File: src/rtl/i2c_target_pkg.sv
// rtl/i2c_target_pkg.sv - shared state encoding and bus constants for the I2C target
package i2c_target_pkg;

    typedef enum logic [2:0] {
        ST_IDLE     = 3'd0,
        ST_ADDR     = 3'd1,
        ST_ADDR_ACK = 3'd2,
        ST_RX       = 3'd3,
        ST_RX_ACK   = 3'd4,
        ST_TX       = 3'd5,
        ST_TX_ACK   = 3'd6,
        ST_WAIT     = 3'd7
    } state_t;

    localparam logic I2C_ACK  = 1'b0;
    localparam logic I2C_NACK = 1'b1;
    localparam int   RW_BIT   = 0;

    // Address byte carries the 7-bit address in [7:1] and R/W in [0].
    function automatic logic addr_match(input logic [7:0] addr_byte, input logic [6:0] addr);
        return addr_byte[7:1] == addr;
    endfunction

endpackage

File: src/rtl/i2c_cond_det.sv
// rtl/i2c_cond_det.sv - SCL/SDA synchronizers, SCL edge and START/STOP detection
module i2c_cond_det (
    input  logic clk,
    input  logic rst,
    input  logic scl,
    input  logic sda,
    output logic sda_level,
    output logic scl_rise,
    output logic scl_fall,
    output logic start_det,
    output logic stop_det
);

    logic [1:0] scl_sync;
    logic [1:0] sda_sync;
    logic       scl_d;
    logic       sda_d;

    // Two synchronizer stages plus one delay stage per line; idle bus level is high.
    always_ff @(posedge clk) begin
        if (rst) begin
            scl_sync <= 2'b11;
            sda_sync <= 2'b11;
            scl_d    <= 1'b1;
            sda_d    <= 1'b1;
        end else begin
            scl_sync <= {scl_sync[0], scl};
            sda_sync <= {sda_sync[0], sda};
            scl_d    <= scl_sync[1];
            sda_d    <= sda_sync[1];
        end
    end

    assign sda_level = sda_sync[1];
    assign scl_rise  =  scl_sync[1] & ~scl_d;
    assign scl_fall  = ~scl_sync[1] &  scl_d;
    // SDA may only move while SCL is held high for START/STOP.
    assign start_det =  scl_sync[1] & scl_d &  sda_d & ~sda_sync[1];
    assign stop_det  =  scl_sync[1] & scl_d & ~sda_d &  sda_sync[1];

endmodule

File: src/rtl/i2c_target.sv
// rtl/i2c_target.sv - single-address I2C target with byte receive port and read-fetch handshake
module i2c_target
    import i2c_target_pkg::*;
#(
    parameter logic [6:0] ADDR = 7'h42
) (
    input  logic       clk,
    input  logic       rst,
    input  logic       enable,
    input  logic       SCL,
    input  logic       SDA,
    output logic       SDA_pull,
    output logic [7:0] rx_data,
    output logic       rx_valid,
    output logic       tx_req,
    input  logic [7:0] tx_data,
    output logic       addressed,
    output logic       busy
);

    logic sda_level, scl_rise, scl_fall, start_det, stop_det;

    i2c_cond_det u_cond_det (
        .clk       (clk),
        .rst       (rst),
        .scl       (SCL),
        .sda       (SDA),
        .sda_level (sda_level),
        .scl_rise  (scl_rise),
        .scl_fall  (scl_fall),
        .start_det (start_det),
        .stop_det  (stop_det)
    );

    state_t     state, state_d;
    logic [2:0] bit_cnt, bit_cnt_d;
    logic [6:0] shreg, shreg_d;
    logic [7:0] tx_shift, tx_shift_d;
    logic       rw, rw_d;
    logic       ack_pend, ack_pend_d;
    logic       pull_d, rx_valid_d, tx_req_d, addressed_d, busy_d;
    logic [7:0] rx_data_d;
    logic [7:0] rx_byte;

    // The byte completed by the current SCL rise.
    assign rx_byte = {shreg, sda_level};

    // Control registers; enable low behaves like reset so the target drops off the bus.
    always_ff @(posedge clk) begin
        if (rst || !enable) begin
            state     <= ST_IDLE;
            bit_cnt   <= 3'd0;
            shreg     <= 7'd0;
            tx_shift  <= 8'd0;
            rw        <= 1'b0;
            ack_pend  <= 1'b0;
            SDA_pull  <= 1'b0;
            rx_valid  <= 1'b0;
            tx_req    <= 1'b0;
            addressed <= 1'b0;
            busy      <= 1'b0;
        end else begin
            state     <= state_d;
            bit_cnt   <= bit_cnt_d;
            shreg     <= shreg_d;
            tx_shift  <= tx_shift_d;
            rw        <= rw_d;
            ack_pend  <= ack_pend_d;
            SDA_pull  <= pull_d;
            rx_valid  <= rx_valid_d;
            tx_req    <= tx_req_d;
            addressed <= addressed_d;
            busy      <= busy_d;
        end
    end

    // Received byte survives enable going low; only a real reset clears it.
    always_ff @(posedge clk) begin
        if (rst) begin
            rx_data <= 8'h00;
        end else if (enable) begin
            rx_data <= rx_data_d;
        end
    end

    // Next-state logic: STOP, then START, then the per-state SCL-edge handling.
    always_comb begin
        state_d     = state;
        bit_cnt_d   = bit_cnt;
        shreg_d     = shreg;
        tx_shift_d  = tx_shift;
        rw_d        = rw;
        ack_pend_d  = ack_pend;
        pull_d      = SDA_pull;
        rx_data_d   = rx_data;
        rx_valid_d  = 1'b0;
        tx_req_d    = 1'b0;
        addressed_d = addressed;
        busy_d      = busy;

        if (stop_det) begin
            state_d     = ST_IDLE;
            pull_d      = 1'b0;
            busy_d      = 1'b0;
            addressed_d = 1'b0;
            ack_pend_d  = 1'b0;
        end else if (start_det) begin
            state_d     = ST_ADDR;
            bit_cnt_d   = 3'd0;
            pull_d      = 1'b0;
            busy_d      = 1'b1;
            addressed_d = 1'b0;
            ack_pend_d  = 1'b0;
        end else begin
            case (state)
                ST_ADDR, ST_RX: begin
                    // ack_pend marks "8 bits in, waiting for SCL low to drive the ACK".
                    if (scl_rise && !ack_pend) begin
                        shreg_d   = rx_byte[6:0];
                        bit_cnt_d = bit_cnt + 3'd1;
                        if (bit_cnt == 3'd7) begin
                            if (state == ST_RX) begin
                                rx_data_d  = rx_byte;
                                rx_valid_d = 1'b1;
                                ack_pend_d = 1'b1;
                            end else if (addr_match(rx_byte, ADDR)) begin
                                rw_d       = rx_byte[RW_BIT];
                                ack_pend_d = 1'b1;
                            end else begin
                                state_d = ST_WAIT;
                            end
                        end
                    end else if (scl_fall && ack_pend) begin
                        ack_pend_d = 1'b0;
                        pull_d     = 1'b1;
                        if (state == ST_RX) begin
                            state_d = ST_RX_ACK;
                        end else begin
                            state_d     = ST_ADDR_ACK;
                            addressed_d = 1'b1;
                        end
                    end
                end
                ST_ADDR_ACK: begin
                    if (scl_rise && rw) begin
                        tx_req_d = 1'b1;
                    end else if (scl_fall) begin
                        bit_cnt_d = 3'd0;
                        if (rw) begin
                            tx_shift_d = tx_data;
                            pull_d     = ~tx_data[7];
                            state_d    = ST_TX;
                        end else begin
                            pull_d  = 1'b0;
                            state_d = ST_RX;
                        end
                    end
                end
                ST_RX_ACK: begin
                    if (scl_fall) begin
                        pull_d    = 1'b0;
                        bit_cnt_d = 3'd0;
                        state_d   = ST_RX;
                    end
                end
                ST_TX: begin
                    // bit_cnt counts bits already clocked out; the MSB is on the wire at entry.
                    if (scl_fall) begin
                        if (bit_cnt == 3'd7) begin
                            pull_d    = 1'b0;
                            bit_cnt_d = 3'd0;
                            state_d   = ST_TX_ACK;
                        end else begin
                            tx_shift_d = {tx_shift[6:0], 1'b0};
                            pull_d     = ~tx_shift[6];
                            bit_cnt_d  = bit_cnt + 3'd1;
                        end
                    end
                end
                ST_TX_ACK: begin
                    if (scl_rise && !ack_pend) begin
                        if (sda_level == I2C_ACK) begin
                            tx_req_d   = 1'b1;
                            ack_pend_d = 1'b1;
                        end else begin
                            state_d     = ST_WAIT;
                            addressed_d = 1'b0;
                        end
                    end else if (scl_fall && ack_pend) begin
                        ack_pend_d = 1'b0;
                        tx_shift_d = tx_data;
                        pull_d     = ~tx_data[7];
                        bit_cnt_d  = 3'd0;
                        state_d    = ST_TX;
                    end
                end
                default: begin
                end
            endcase
        end
    end

endmodule

File: config.mk
export PLATFORM = asap7
export DESIGN_NAME = i2c_target
export DESIGN_NICKNAME = d
export VERILOG_FILES = /design/src/rtl/i2c_target_pkg.sv /design/src/rtl/i2c_cond_det.sv /design/src/rtl/i2c_target.sv
export SDC_FILE = /design/constraint.sdc
export NUM_CORES = 1
export LEC_CHECK = 0
export CAP_MARGIN = 20
export CORE_ASPECT_RATIO = 0.75
export CORE_MARGIN = 1
export CORE_UTILIZATION = 40
export CORNER = TC
export DETAILED_ROUTE_END_ITERATION = 8
export DONT_BUFFER_PORTS = 1
export PLACE_DENSITY = 0.6
export SLEW_MARGIN = 20
export SYNTH_ARGS = -nofsm -noshare
export SYNTH_HDL_FRONTEND = slang
export SYNTH_SLANG_ARGS = --single-unit
File: constraint.sdc
# times in ps, capacitances in fF
create_clock -name clk -period 260 [get_ports clk]
set_input_delay 13 -clock clk [delete_from_list [all_inputs] [get_ports clk]]
set_output_delay 13 -clock clk [all_outputs]
set_load 2 [all_outputs]
==> run_results.csv, run 1 <==
group,metric,value,unit
global_route,use_m4,2.54,%
global_route,grt_util_m3,12.0,%
sta,grt_setup_unrepaired,"yes",
floorplan,die_y,9.95,um
global_route,grt_pass1_vias,2306,
cells_and_area,final_area,40.9,um^2
sta,setup_slack,-12.9,ps
clocking,cts_buffers,5,
synth,synthesis.area,33.7,um^2
synth,synthFlopType,"DFFHQNx1",
synth,synth-simple-area-share,28.3,%
synth,synth_xor_xnor_area_share,0,%
clocking,clk_path_buf_depth,2,
worst_setup_path,slowest_stage,"DFFHQNx1",
cells_and_area,drive_above_1_share,45.0,%
routing,vias,2646,
routing,detail_route.wirelength,687,um
worst_setup_path,path_class,"reg2reg",
floorplan,dieArea,125,um^2
synth,synth_cells,272,
global_route,grt.busiest_layer,"M2",
sta,worst_slew_pin_slew,77.4,ps
routing,drc_errors,0,
cells_and_area,layout.cells.non_filler,389,
sta,hold_viol_final,0,
min_path,hold_path.class,"in2reg",
synth,synth_cell_types,36,
clocking,cts_tree,"done",
floorplan,rows,29,
synth,ys_seq_area_share,35.4,%
routing,ant_nets,0,
sta,fin_crit,273,ps
cells_and_area,diodes,0,
cells_and_area,mostFrequentLayoutCells,"BUFx3, DFFHQNx1, NAND2x1",
synth,synth_warnings,1,
sta,slew_viol_final,0,
placement,dp_hpwl,517,um
clocking,htreeDepth,2,
placement,place_area,38.0,um^2
sta,timing.final.crit_share,105,%
routing,firstDrtPassIters,4,
worst_setup_path,max_stage_delay,61,ps
synth,synth_compound_area_share,25.7,%
floorplan,start_util,40.9,%
global_route,grt_max_degree,25,
routing,vias_per_cell,6.80,
routing,avgRoutedWirePerCell,1.77,um
cells_and_area,syn2layout_area_growth,21.2,%
cells_and_area,final_common_cell,"BUFx3",
floorplan,core_area,82.4,um^2
sta,maxSlewHeadroom,75.8,%
worst_setup_path,path_cells,"BUFx6f, INVx5, OR3x2, AO221x1, AO221x1, BUFx6f, NAND2x1, OA211x2",
synth,synth_fa_ha_area_share,0,%
outcome,status,"finished with violations",
sta,setup_viol,20,
sta,finalClockSkew,6.27,ps
floorplan,io_pins,26,
power_and_ir_drop,p_leak,45.5,nW
clocking,cts_sinks,41,
global_route,grt_usage,6.88,%
placement,place_congestion,0.600,
sta,max_freq,3660,MHz
placement,portBuffers,0,
clocking,clk_latency,56,ps
synth,async_flop_share,0,%
outcome,violations,"setup timing",
clocking,clkTransAtPathRegs,43,ps
synth,avgSynthCellArea,0.124,um^2
worst_setup_path,end_kind,"flip-flop",
worst_setup_path,critical_path.startpoint_type,"flip-flop",
floorplan,die_w,12.6,um
power_and_ir_drop,ir_drop,3.81,mV
clocking,cts-root-buf,"BUFx2",
global_route,gr-usage-m2,17.2,%
routing,drtIter0Drc,94,
job,maxCapViolations,0,
worst_setup_path,cp.arrival,316,ps
placement,placedCellCount,356,
synth,synth_nets,285,
global_route,grt_pass1_wl,1.11,mm
synth,ys_ff_latch,41,
worst_setup_path,worstPathRequired,303,ps
worst_setup_path,cp_max_fo,13,
cells_and_area,num-nets-final,343,
power_and_ir_drop,p_per_area,7540,nW/um^2
global_route,grt-ovfl-total,0,
synth,synth_comb_area_leader,"simple AND/OR/NAND/NOR gates",
## layer usage
layer	wire length, um	vias up
M2	305	1408
M6	0	0
M4	64	28
M1	-	1059
M5	20	0
M3	296	151
M7	0	-
## where the power goes
group          leakage [nW]  switching (mW)  internal, mW
combinational          35.9          0.0134        0.0137
sequential             8.97        0.000912         0.186
clock                 0.648          0.0685        0.0258
total                  45.5          0.0828         0.225
## repair_timing
action / 4_1_cts / 5_1_grt
hold buffers: 18 / 0
setup endpoints to repair: 12 / 22
pin swaps: 10 / 3
hold endpoints to repair: 13 / 0
gates resized for setup: 4 / 4
setup buffers: 7 / 0
## state kept, by name, summed over array words and instances, names as in the netlist
signal and cells:
tx_shift 7, addressed 1, tx_req 1, busy 1
rw 1, SDA_pull 1, shreg 7, u_cond_det.sda_sync 2
u_cond_det.scl_d 1, bit_cnt 3, u_cond_det.sda_d 1, u_cond_det.scl_sync 2
rx_valid 1, state 3, ack_pend 1, rx_data 8
## kinds of logic after synthesis
family / Yosys count
AOI/OAI and AO/OA: 74
buffers and inverters: 53
DFF: 41
and+or+nand+nor: 104
## critical path, delay by kind of cell (launching register included)
| family | cells | cell delay [ps] |
|---|---|---|
| simple gates | 2 | 46 |
| compound gates | 3 | 95 |
| buf+inv | 3 | 55 |
| flops | 1 | 61 |
## path summary, 6_finish.rpt
path                               start                     end  slack [ps]  cells after the start
setup reg to reg  u_cond_det.scl_sync[1]             tx_shift[5]         -13                      8
setup / recovery  u_cond_det.scl_sync[1]             tx_shift[5]         -13                      8
hold / removal                    enable              bit_cnt[0]         0.7                      2
hold reg to reg   u_cond_det.sda_sync[0]  u_cond_det.sda_sync[1]          47                      1
## cells in the mapped netlist (2+ instances only)
| cell type | n | area, um^2 |
|---|---|---|
| NAND2x1 | 42 | 3.67 |
| DFFHQNx1 | 41 | 12.0 |
| OA211x2 | 31 | 3.62 |
| INVx1 | 30 | 1.31 |
| AND2x2 | 14 | 1.22 |
| AO21x1 | 12 | 1.05 |
| BUFx2 | 12 | 0.875 |
| AND3x1 | 9 | 0.787 |
| OR3x1 | 9 | 0.787 |
| NOR2x1 | 8 | 0.700 |
| OAI21x1 | 8 | 0.933 |
| OA21x2 | 6 | 0.612 |
| AND4x1 | 5 | 0.510 |
| AO32x1 | 5 | 0.583 |
| OR2x2 | 5 | 0.437 |
| AO221x1 | 4 | 0.583 |
| AND5x1 | 3 | 0.350 |
| BUFx3 | 3 | 0.262 |
| OR4x1 | 3 | 0.306 |
| AOI211x1 | 2 | 0.350 |
| AOI22x1 | 2 | 0.292 |
| BUFx6f | 2 | 0.292 |
| OA31x2 | 2 | 0.437 |
| OR4x2 | 2 | 0.233 |
## metrics by stage
stage / power [mW] / TNS [ps] / util (%) / setup slack (ps) / hold slack (ps)
global placement: 0.217 / -92.4 / 46.1 / -9.44 / 23.4
global route: 0.316 / -271 / 49.6 / -19.9 / 0.620
detailed placement: 0.217 / -94.4 / 46.1 / -11.4 / 23.4
floorplan: 0.212 / -230 / - / -33.4 / 23.1
finish: 0.308 / -162 / 49.6 / -12.9 / 0.667
CTS: 0.308 / -101 / 49.4 / -11.4 / 1.01
## area by class of cell
| class | instances | area, um^2 |
|---|---|---|
| Clock inverter | 3 | 0.262 |
| Tap cell | 58 | 1.69 |
| Timing Repair Buffer | 70 | 6.44 |
| Fill cell | 421 | 41.6 |
| Sequential cell | 41 | 12.0 |
| Inverter | 34 | 1.71 |
| Multi-Input combinational cell | 178 | 18.5 |
| Clock buffer | 5 | 0.365 |
No activity file was read; power rests on OpenSTA's default activity.
==> run 2: changes to the inputs <==
Settings changed: RECOVER_POWER set to 100.
==> run_results.csv, run 2 (same netlist as run 1, synthesis figures left out) <==
group,metric,value,unit
global_route,grt.busiest_layer,"M2",
clocking,clk_path_buf_depth,2,
placement,portBuffers,0,
clocking,clk_latency,56,ps
routing,vias,2641,
sta,setup_viol,21,
cells_and_area,mostFrequentLayoutCells,"DFFHQNx1, NAND2x1, BUFx3",
power_and_ir_drop,ir_drop,3.80,mV
worst_setup_path,path_class,"reg2reg",
routing,drc_errors,0,
global_route,grt_max_degree,25,
worst_setup_path,reg2reg_slack,-13,ps
floorplan,core_area,82.4,um^2
clocking,cts-root-buf,"BUFx2",
sta,grt_setup_unrepaired,"yes",
power_and_ir_drop,p_per_area,7540,nW/um^2
worst_setup_path,startpoint,"u_cond_det.scl_sync[1]",
outcome,violations,"setup timing",
floorplan,die_y,9.95,um
worst_setup_path,timing.rr.end,"tx_shift[5]",
floorplan,io_pins,26,
sta,fin_crit,273,ps
floorplan,die_w,12.6,um
clocking,clkTransAtPathRegs,43,ps
global_route,grt_util_m3,12.0,%
placement,place_ws,-11.4,ps
clocking,cts_buffers,5,
routing,ant_nets,0,
sta,fin_tns_setup,-174,ps
worst_setup_path,worstPathRequired,303,ps
routing,detail_route.wirelength,687,um
worst_setup_path,critical_path.top_delay_family,"compound AO/OA/AOI/OAI gates",
worst_setup_path,crit_buf_inv,3,
floorplan,start_util,40.9,%
sta,worst_slew_pin_slew,77.3,ps
sta,finalClockSkew,6.28,ps
worst_setup_path,r2r-start,"u_cond_det.scl_sync[1]",
worst_setup_path,cp.depth,8,
clocking,cts_tree,"done",
global_route,gr-usage-m2,17.2,%
job,maxCapViolations,0,
floorplan,dieArea,125,um^2
min_path,hold_path.class,"in2reg",
placement,place_congestion,0.600,
sta,slew_viol_final,0,
cells_and_area,layout.cells.non_filler,389,
worst_setup_path,max_stage_delay,61,ps
global_route,grt_usage,6.88,%
clocking,cts_sinks,41,
placement,placedCellCount,356,
cells_and_area,diodes,0,
worst_setup_path,critical_path.startpoint_type,"flip-flop",
cells_and_area,reg_top3,"rx_data x8, shreg x7, tx_shift x7",
sta,hold_viol_final,0,
routing,avgRoutedWirePerCell,1.77,um
cells_and_area,syn2layout_area_growth,21.1,%
worst_setup_path,path_cells,"BUFx6f, INVx5, OR3x2, AO221x1, AO221x1, BUFx6f, NAND2x1, OA211x2",
worst_setup_path,setup.worst_path.end,"tx_shift[5]",
power_and_ir_drop,p_leak,45.3,nW
routing,vias_per_cell,6.79,
routing,drtIter0Drc,87,
global_route,grt-ovfl-total,0,
sta,timing.final.crit_share,105,%
worst_setup_path,cp.arrival,316,ps
sta,max_freq,3660,MHz
global_route,use_m4,2.54,%
worst_setup_path,worstRegToRegCells,8,
worst_setup_path,end_kind,"flip-flop",
floorplan,rows,29,
worst_setup_path,slowest_stage,"DFFHQNx1",
sta,maxSlewHeadroom,75.8,%
outcome,status,"finished with violations",
cells_and_area,drive_above_1_share,45.0,%
cells_and_area,num-nets-final,343,
placement,dp_hpwl,517,um
worst_setup_path,cp_max_fo,13,
sta,hold-worst-slack,0.621,ps
global_route,grt_pass1_wl,1.11,mm
routing,firstDrtPassIters,4,
cells_and_area,largest_register_ffs,8,
cells_and_area,largest-register,"rx_data",
global_route,grt_pass1_vias,2306,
sta,setup_slack,-13.3,ps
clocking,htreeDepth,2,
==> run 2: changes by cell type in the layout (fill, tap and decap cells not counted) <==
cell,previous run,this run
BUFx2,23,26
BUFx3,42,39
==> run 2: through the flow <==
stage | utilization [%] | area [um^2] | power, mW
final | 49.5 | 40.9 | 0.308
after global routing | 49.5 | 40.9 | 0.316
after CTS | 49.4 | 40.7 | 0.308
after detailed placement | 46.1 | 38.0 | 0.217
after floorplan | - | 34.2 | 0.212
after global placement | 46.1 | 38.0 | 0.217
==> run 2: power breakdown <==
part / switching [mW] / internal [mW] / leakage [nW]
logic: 0.0134 / 0.0135 / 35.7
registers: 0.000912 / 0.186 / 8.97
clock network: 0.0685 / 0.0258 / 0.648
==> run 2: per-layer routing <==
layer	up-vias	wire length [um]
M3	154	297
M5	0	20
M2	1404	304
M6	0	0
M1	1059	-
M4	24	63
M7	-	0
==> run 2: final cells by class <==
| class | instances | area [um^2] |
|---|---|---|
| fill | 424 | 41.6 |
| clock inverter | 3 | 0.262 |
| tap | 58 | 1.69 |
| sequential | 41 | 12.0 |
| multi-input combinational | 178 | 18.5 |
| clock buffer | 5 | 0.365 |
| timing repair buffer | 70 | 6.40 |
| inverter | 34 | 1.71 |
==> run 2: worst reg2reg max path, stage by stage, from the launching register on <==
cell,delay [ps]
DFFHQNx1,61
BUFx6f,23
INVx5,9
OR3x2,35
AO221x1,34
AO221x1,34
BUFx6f,25
NAND2x1,13
OA211x2,27
==> run 2: worst min path at each step <==
stage / from / to / slack (ps) / depth (start not counted)
floorplan: SCL / u_cond_det.scl_sync[0] / 23 / 1
global placement: SDA / u_cond_det.sda_sync[0] / 23 / 1
detailed placement: SCL / u_cond_det.scl_sync[0] / 23 / 1
CTS: tx_data[2] / tx_shift[2] / 1 / 4
global route: tx_data[3] / tx_shift[3] / 0.6 / 4
finish: enable / bit_cnt[0] / 0.6 / 2
==> run 2: timing repair <==
action	CTS	global route
gates resized for setup	4	4
endpoints found under the setup margin	12	22
hold endpoints to repair	13	0
pin swaps	10	3
setup buffers	7	0
hold buffers	18	0
==> run 3: changes to the inputs <==
Settings changed: MAX_ROUTING_LAYER set to M5.
==> run_results.csv, run 3 (same netlist as run 1, synthesis figures left out) <==
group,metric,value,unit
sta,hold_viol_final,0,
worst_setup_path,r2r-start,"bit_cnt[0]",
sta,fin_crit,276,ps
outcome,status,"finished with violations",
routing,vias,2536,
floorplan,core_area,82.4,um^2
sta,setup_viol,12,
cells_and_area,final_area,40.4,um^2
clocking,cts_sinks,41,
placement,portBuffers,0,
cells_and_area,diodes,0,
worst_setup_path,worstRegToRegCells,7,
sta,hold-worst-slack,1.52,ps
placement,place_area,37.9,um^2
floorplan,die_y,9.95,um
sta,worst_slew_pin_slew,78.1,ps
floorplan,start_util,40.9,%
routing,ant_nets,0,
outcome,violations,"setup timing",
cells_and_area,final_util,49.0,%
cells_and_area,reg_top3,"rx_data x8, shreg x7, tx_shift x7",
sta,timing.final.crit_share,106,%
sta,finalClockSkew,6.51,ps
placement,placedCellCount,355,
cells_and_area,syn2layout_area_growth,19.7,%
routing,detail_route.wirelength,691,um
worst_setup_path,cp_max_fo,14,
worst_setup_path,path_class,"reg2reg",
clocking,htreeDepth,2,
global_route,grt_pass1_wl,1.10,mm
job,maxCapViolations,0,
routing,drc_errors,0,
cells_and_area,largest-register,"rx_data",
worst_setup_path,end_kind,"flip-flop",
power_and_ir_drop,p_per_area,7970,nW/um^2
power_and_ir_drop,finalPower,322,uW
clocking,cts-root-buf,"BUFx2",
placement,dp_hpwl,519,um
min_path,hold_end,"bit_cnt[0]",
min_path,hp-start,"enable",
clocking,clk_latency,55,ps
clocking,clkTransAtPathRegs,42,ps
floorplan,dieArea,125,um^2
routing,firstDrtPassIters,4,
cells_and_area,layout.cells.non_filler,385,
sta,maxSlewHeadroom,75.6,%
global_route,grt-ovfl-total,0,
worst_setup_path,critical_path.startpoint_type,"flip-flop",
floorplan,io_pins,26,
clocking,clk_path_buf_depth,2,
sta,grt_setup_unrepaired,"yes",
power_and_ir_drop,ir_drop,3.39,mV
global_route,grt_usage,8.78,%
sta,slew_viol_final,0,
sta,max_freq,3630,MHz
floorplan,die_w,12.6,um
worst_setup_path,reg2reg_slack,-16,ps
floorplan,rows,29,
global_route,grt_pass1_vias,2291,
routing,avgRoutedWirePerCell,1.79,um
placement,place_congestion,0.660,
routing,vias_per_cell,6.59,
worst_setup_path,worstPathRequired,303,ps
cells_and_area,largest_register_ffs,8,
global_route,grt_max_degree,25,
worst_setup_path,timing.rr.end,"tx_shift[2]",
clocking,cts_tree,"done",
worst_setup_path,cp.arrival,319,ps
routing,drtIter0Drc,63,
min_path,hold_path.class,"in2reg",
cells_and_area,num-nets-final,339,
min_path,whs_path_depth,2,
clocking,cts_buffers,5,
cells_and_area,drive_above_1_share,44.3,%
power_and_ir_drop,p_leak,43.8,nW
sta,setup_slack,-15.6,ps
cells_and_area,mostFrequentLayoutCells,"DFFHQNx1, NAND2x1, BUFx3",
## run 3: cell types whose count changed in the layout (fill, tap and decap cells not counted)
cell | previous run | this run
BUFx4f | 0 | 3
AND2x2 | 14 | 13
AND2x4 | 0 | 1
BUFx10 | 0 | 1
BUFx2 | 26 | 29
INVx6 | 1 | 0
INVx5 | 1 | 2
INVx3 | 3 | 1
BUFx3 | 39 | 36
BUFx6f | 10 | 4
## run 3: what timing repair did
item,4_1_cts,5_1_grt
setup buffers,2,2
pin swaps,6,4
hold endpoints to repair,13,1
hold buffers,17,1
cloned,0,0
setup endpoints to repair,15,14
resized for setup,2,4
## run 3: how the worst max path moves through the flow
stage                     slack, ps              from          end
after global placement           -9          state[2]  tx_shift[1]
after CTS                       -14          state[2]  tx_shift[5]
after global routing            -22        bit_cnt[0]  tx_shift[1]
after detailed placement        -10  u_cond_det.scl_d     state[0]
after floorplan                 -33        bit_cnt[0]  tx_shift[1]
final                           -16        bit_cnt[0]  tx_shift[2]
## run 3: cell type report
type | instances | area, um^2
Sequential cell | 41 | 12.0
Clock buffer | 7 | 0.685
Fill cell | 430 | 42.1
Inverter | 34 | 1.71
Multi-Input combinational cell | 178 | 18.5
Timing Repair Buffer | 66 | 5.72
Clock inverter | 1 | 0.102
Tap cell | 58 | 1.69
## run 3: power breakdown
part | internal (mW) | switching, mW | total (mW)
logic | 0.0128 | 0.0132 | 0.0260
registers | 0.186 | 0.000911 | 0.187
clock network | 0.0452 | 0.0640 | 0.109
## run 3: routing by layer
layer	routed length [um]	track usage, %	up-vias	part of all wire (%)
M6	0	-	0	0
M3	306	12.2	99	44
M5	13	1.40	0	1.9
M7	0	-	-	0
M4	49	2.07	17	7.1
M1	-	-	1051	-
M2	322	17.2	1369	47
## run 3: worst max-delay path: stages (launching register included)
cell	delay, ps
DFFHQNx1	65
NOR3x1	23
OR4x1	48
AO21x1	25
AO221x1	32
BUFx6f	25
NAND2x1	13
OA211x2	28
## run 3: per-stage QoR
stage / TNS [ps] / setup WS, ps
floorplan: -230 / -33.4
global placement: -85.2 / -8.64
detailed placement: -101 / -10.4
CTS: -125 / -14.3
global route: -221 / -22.3
finish: -147 / -15.6
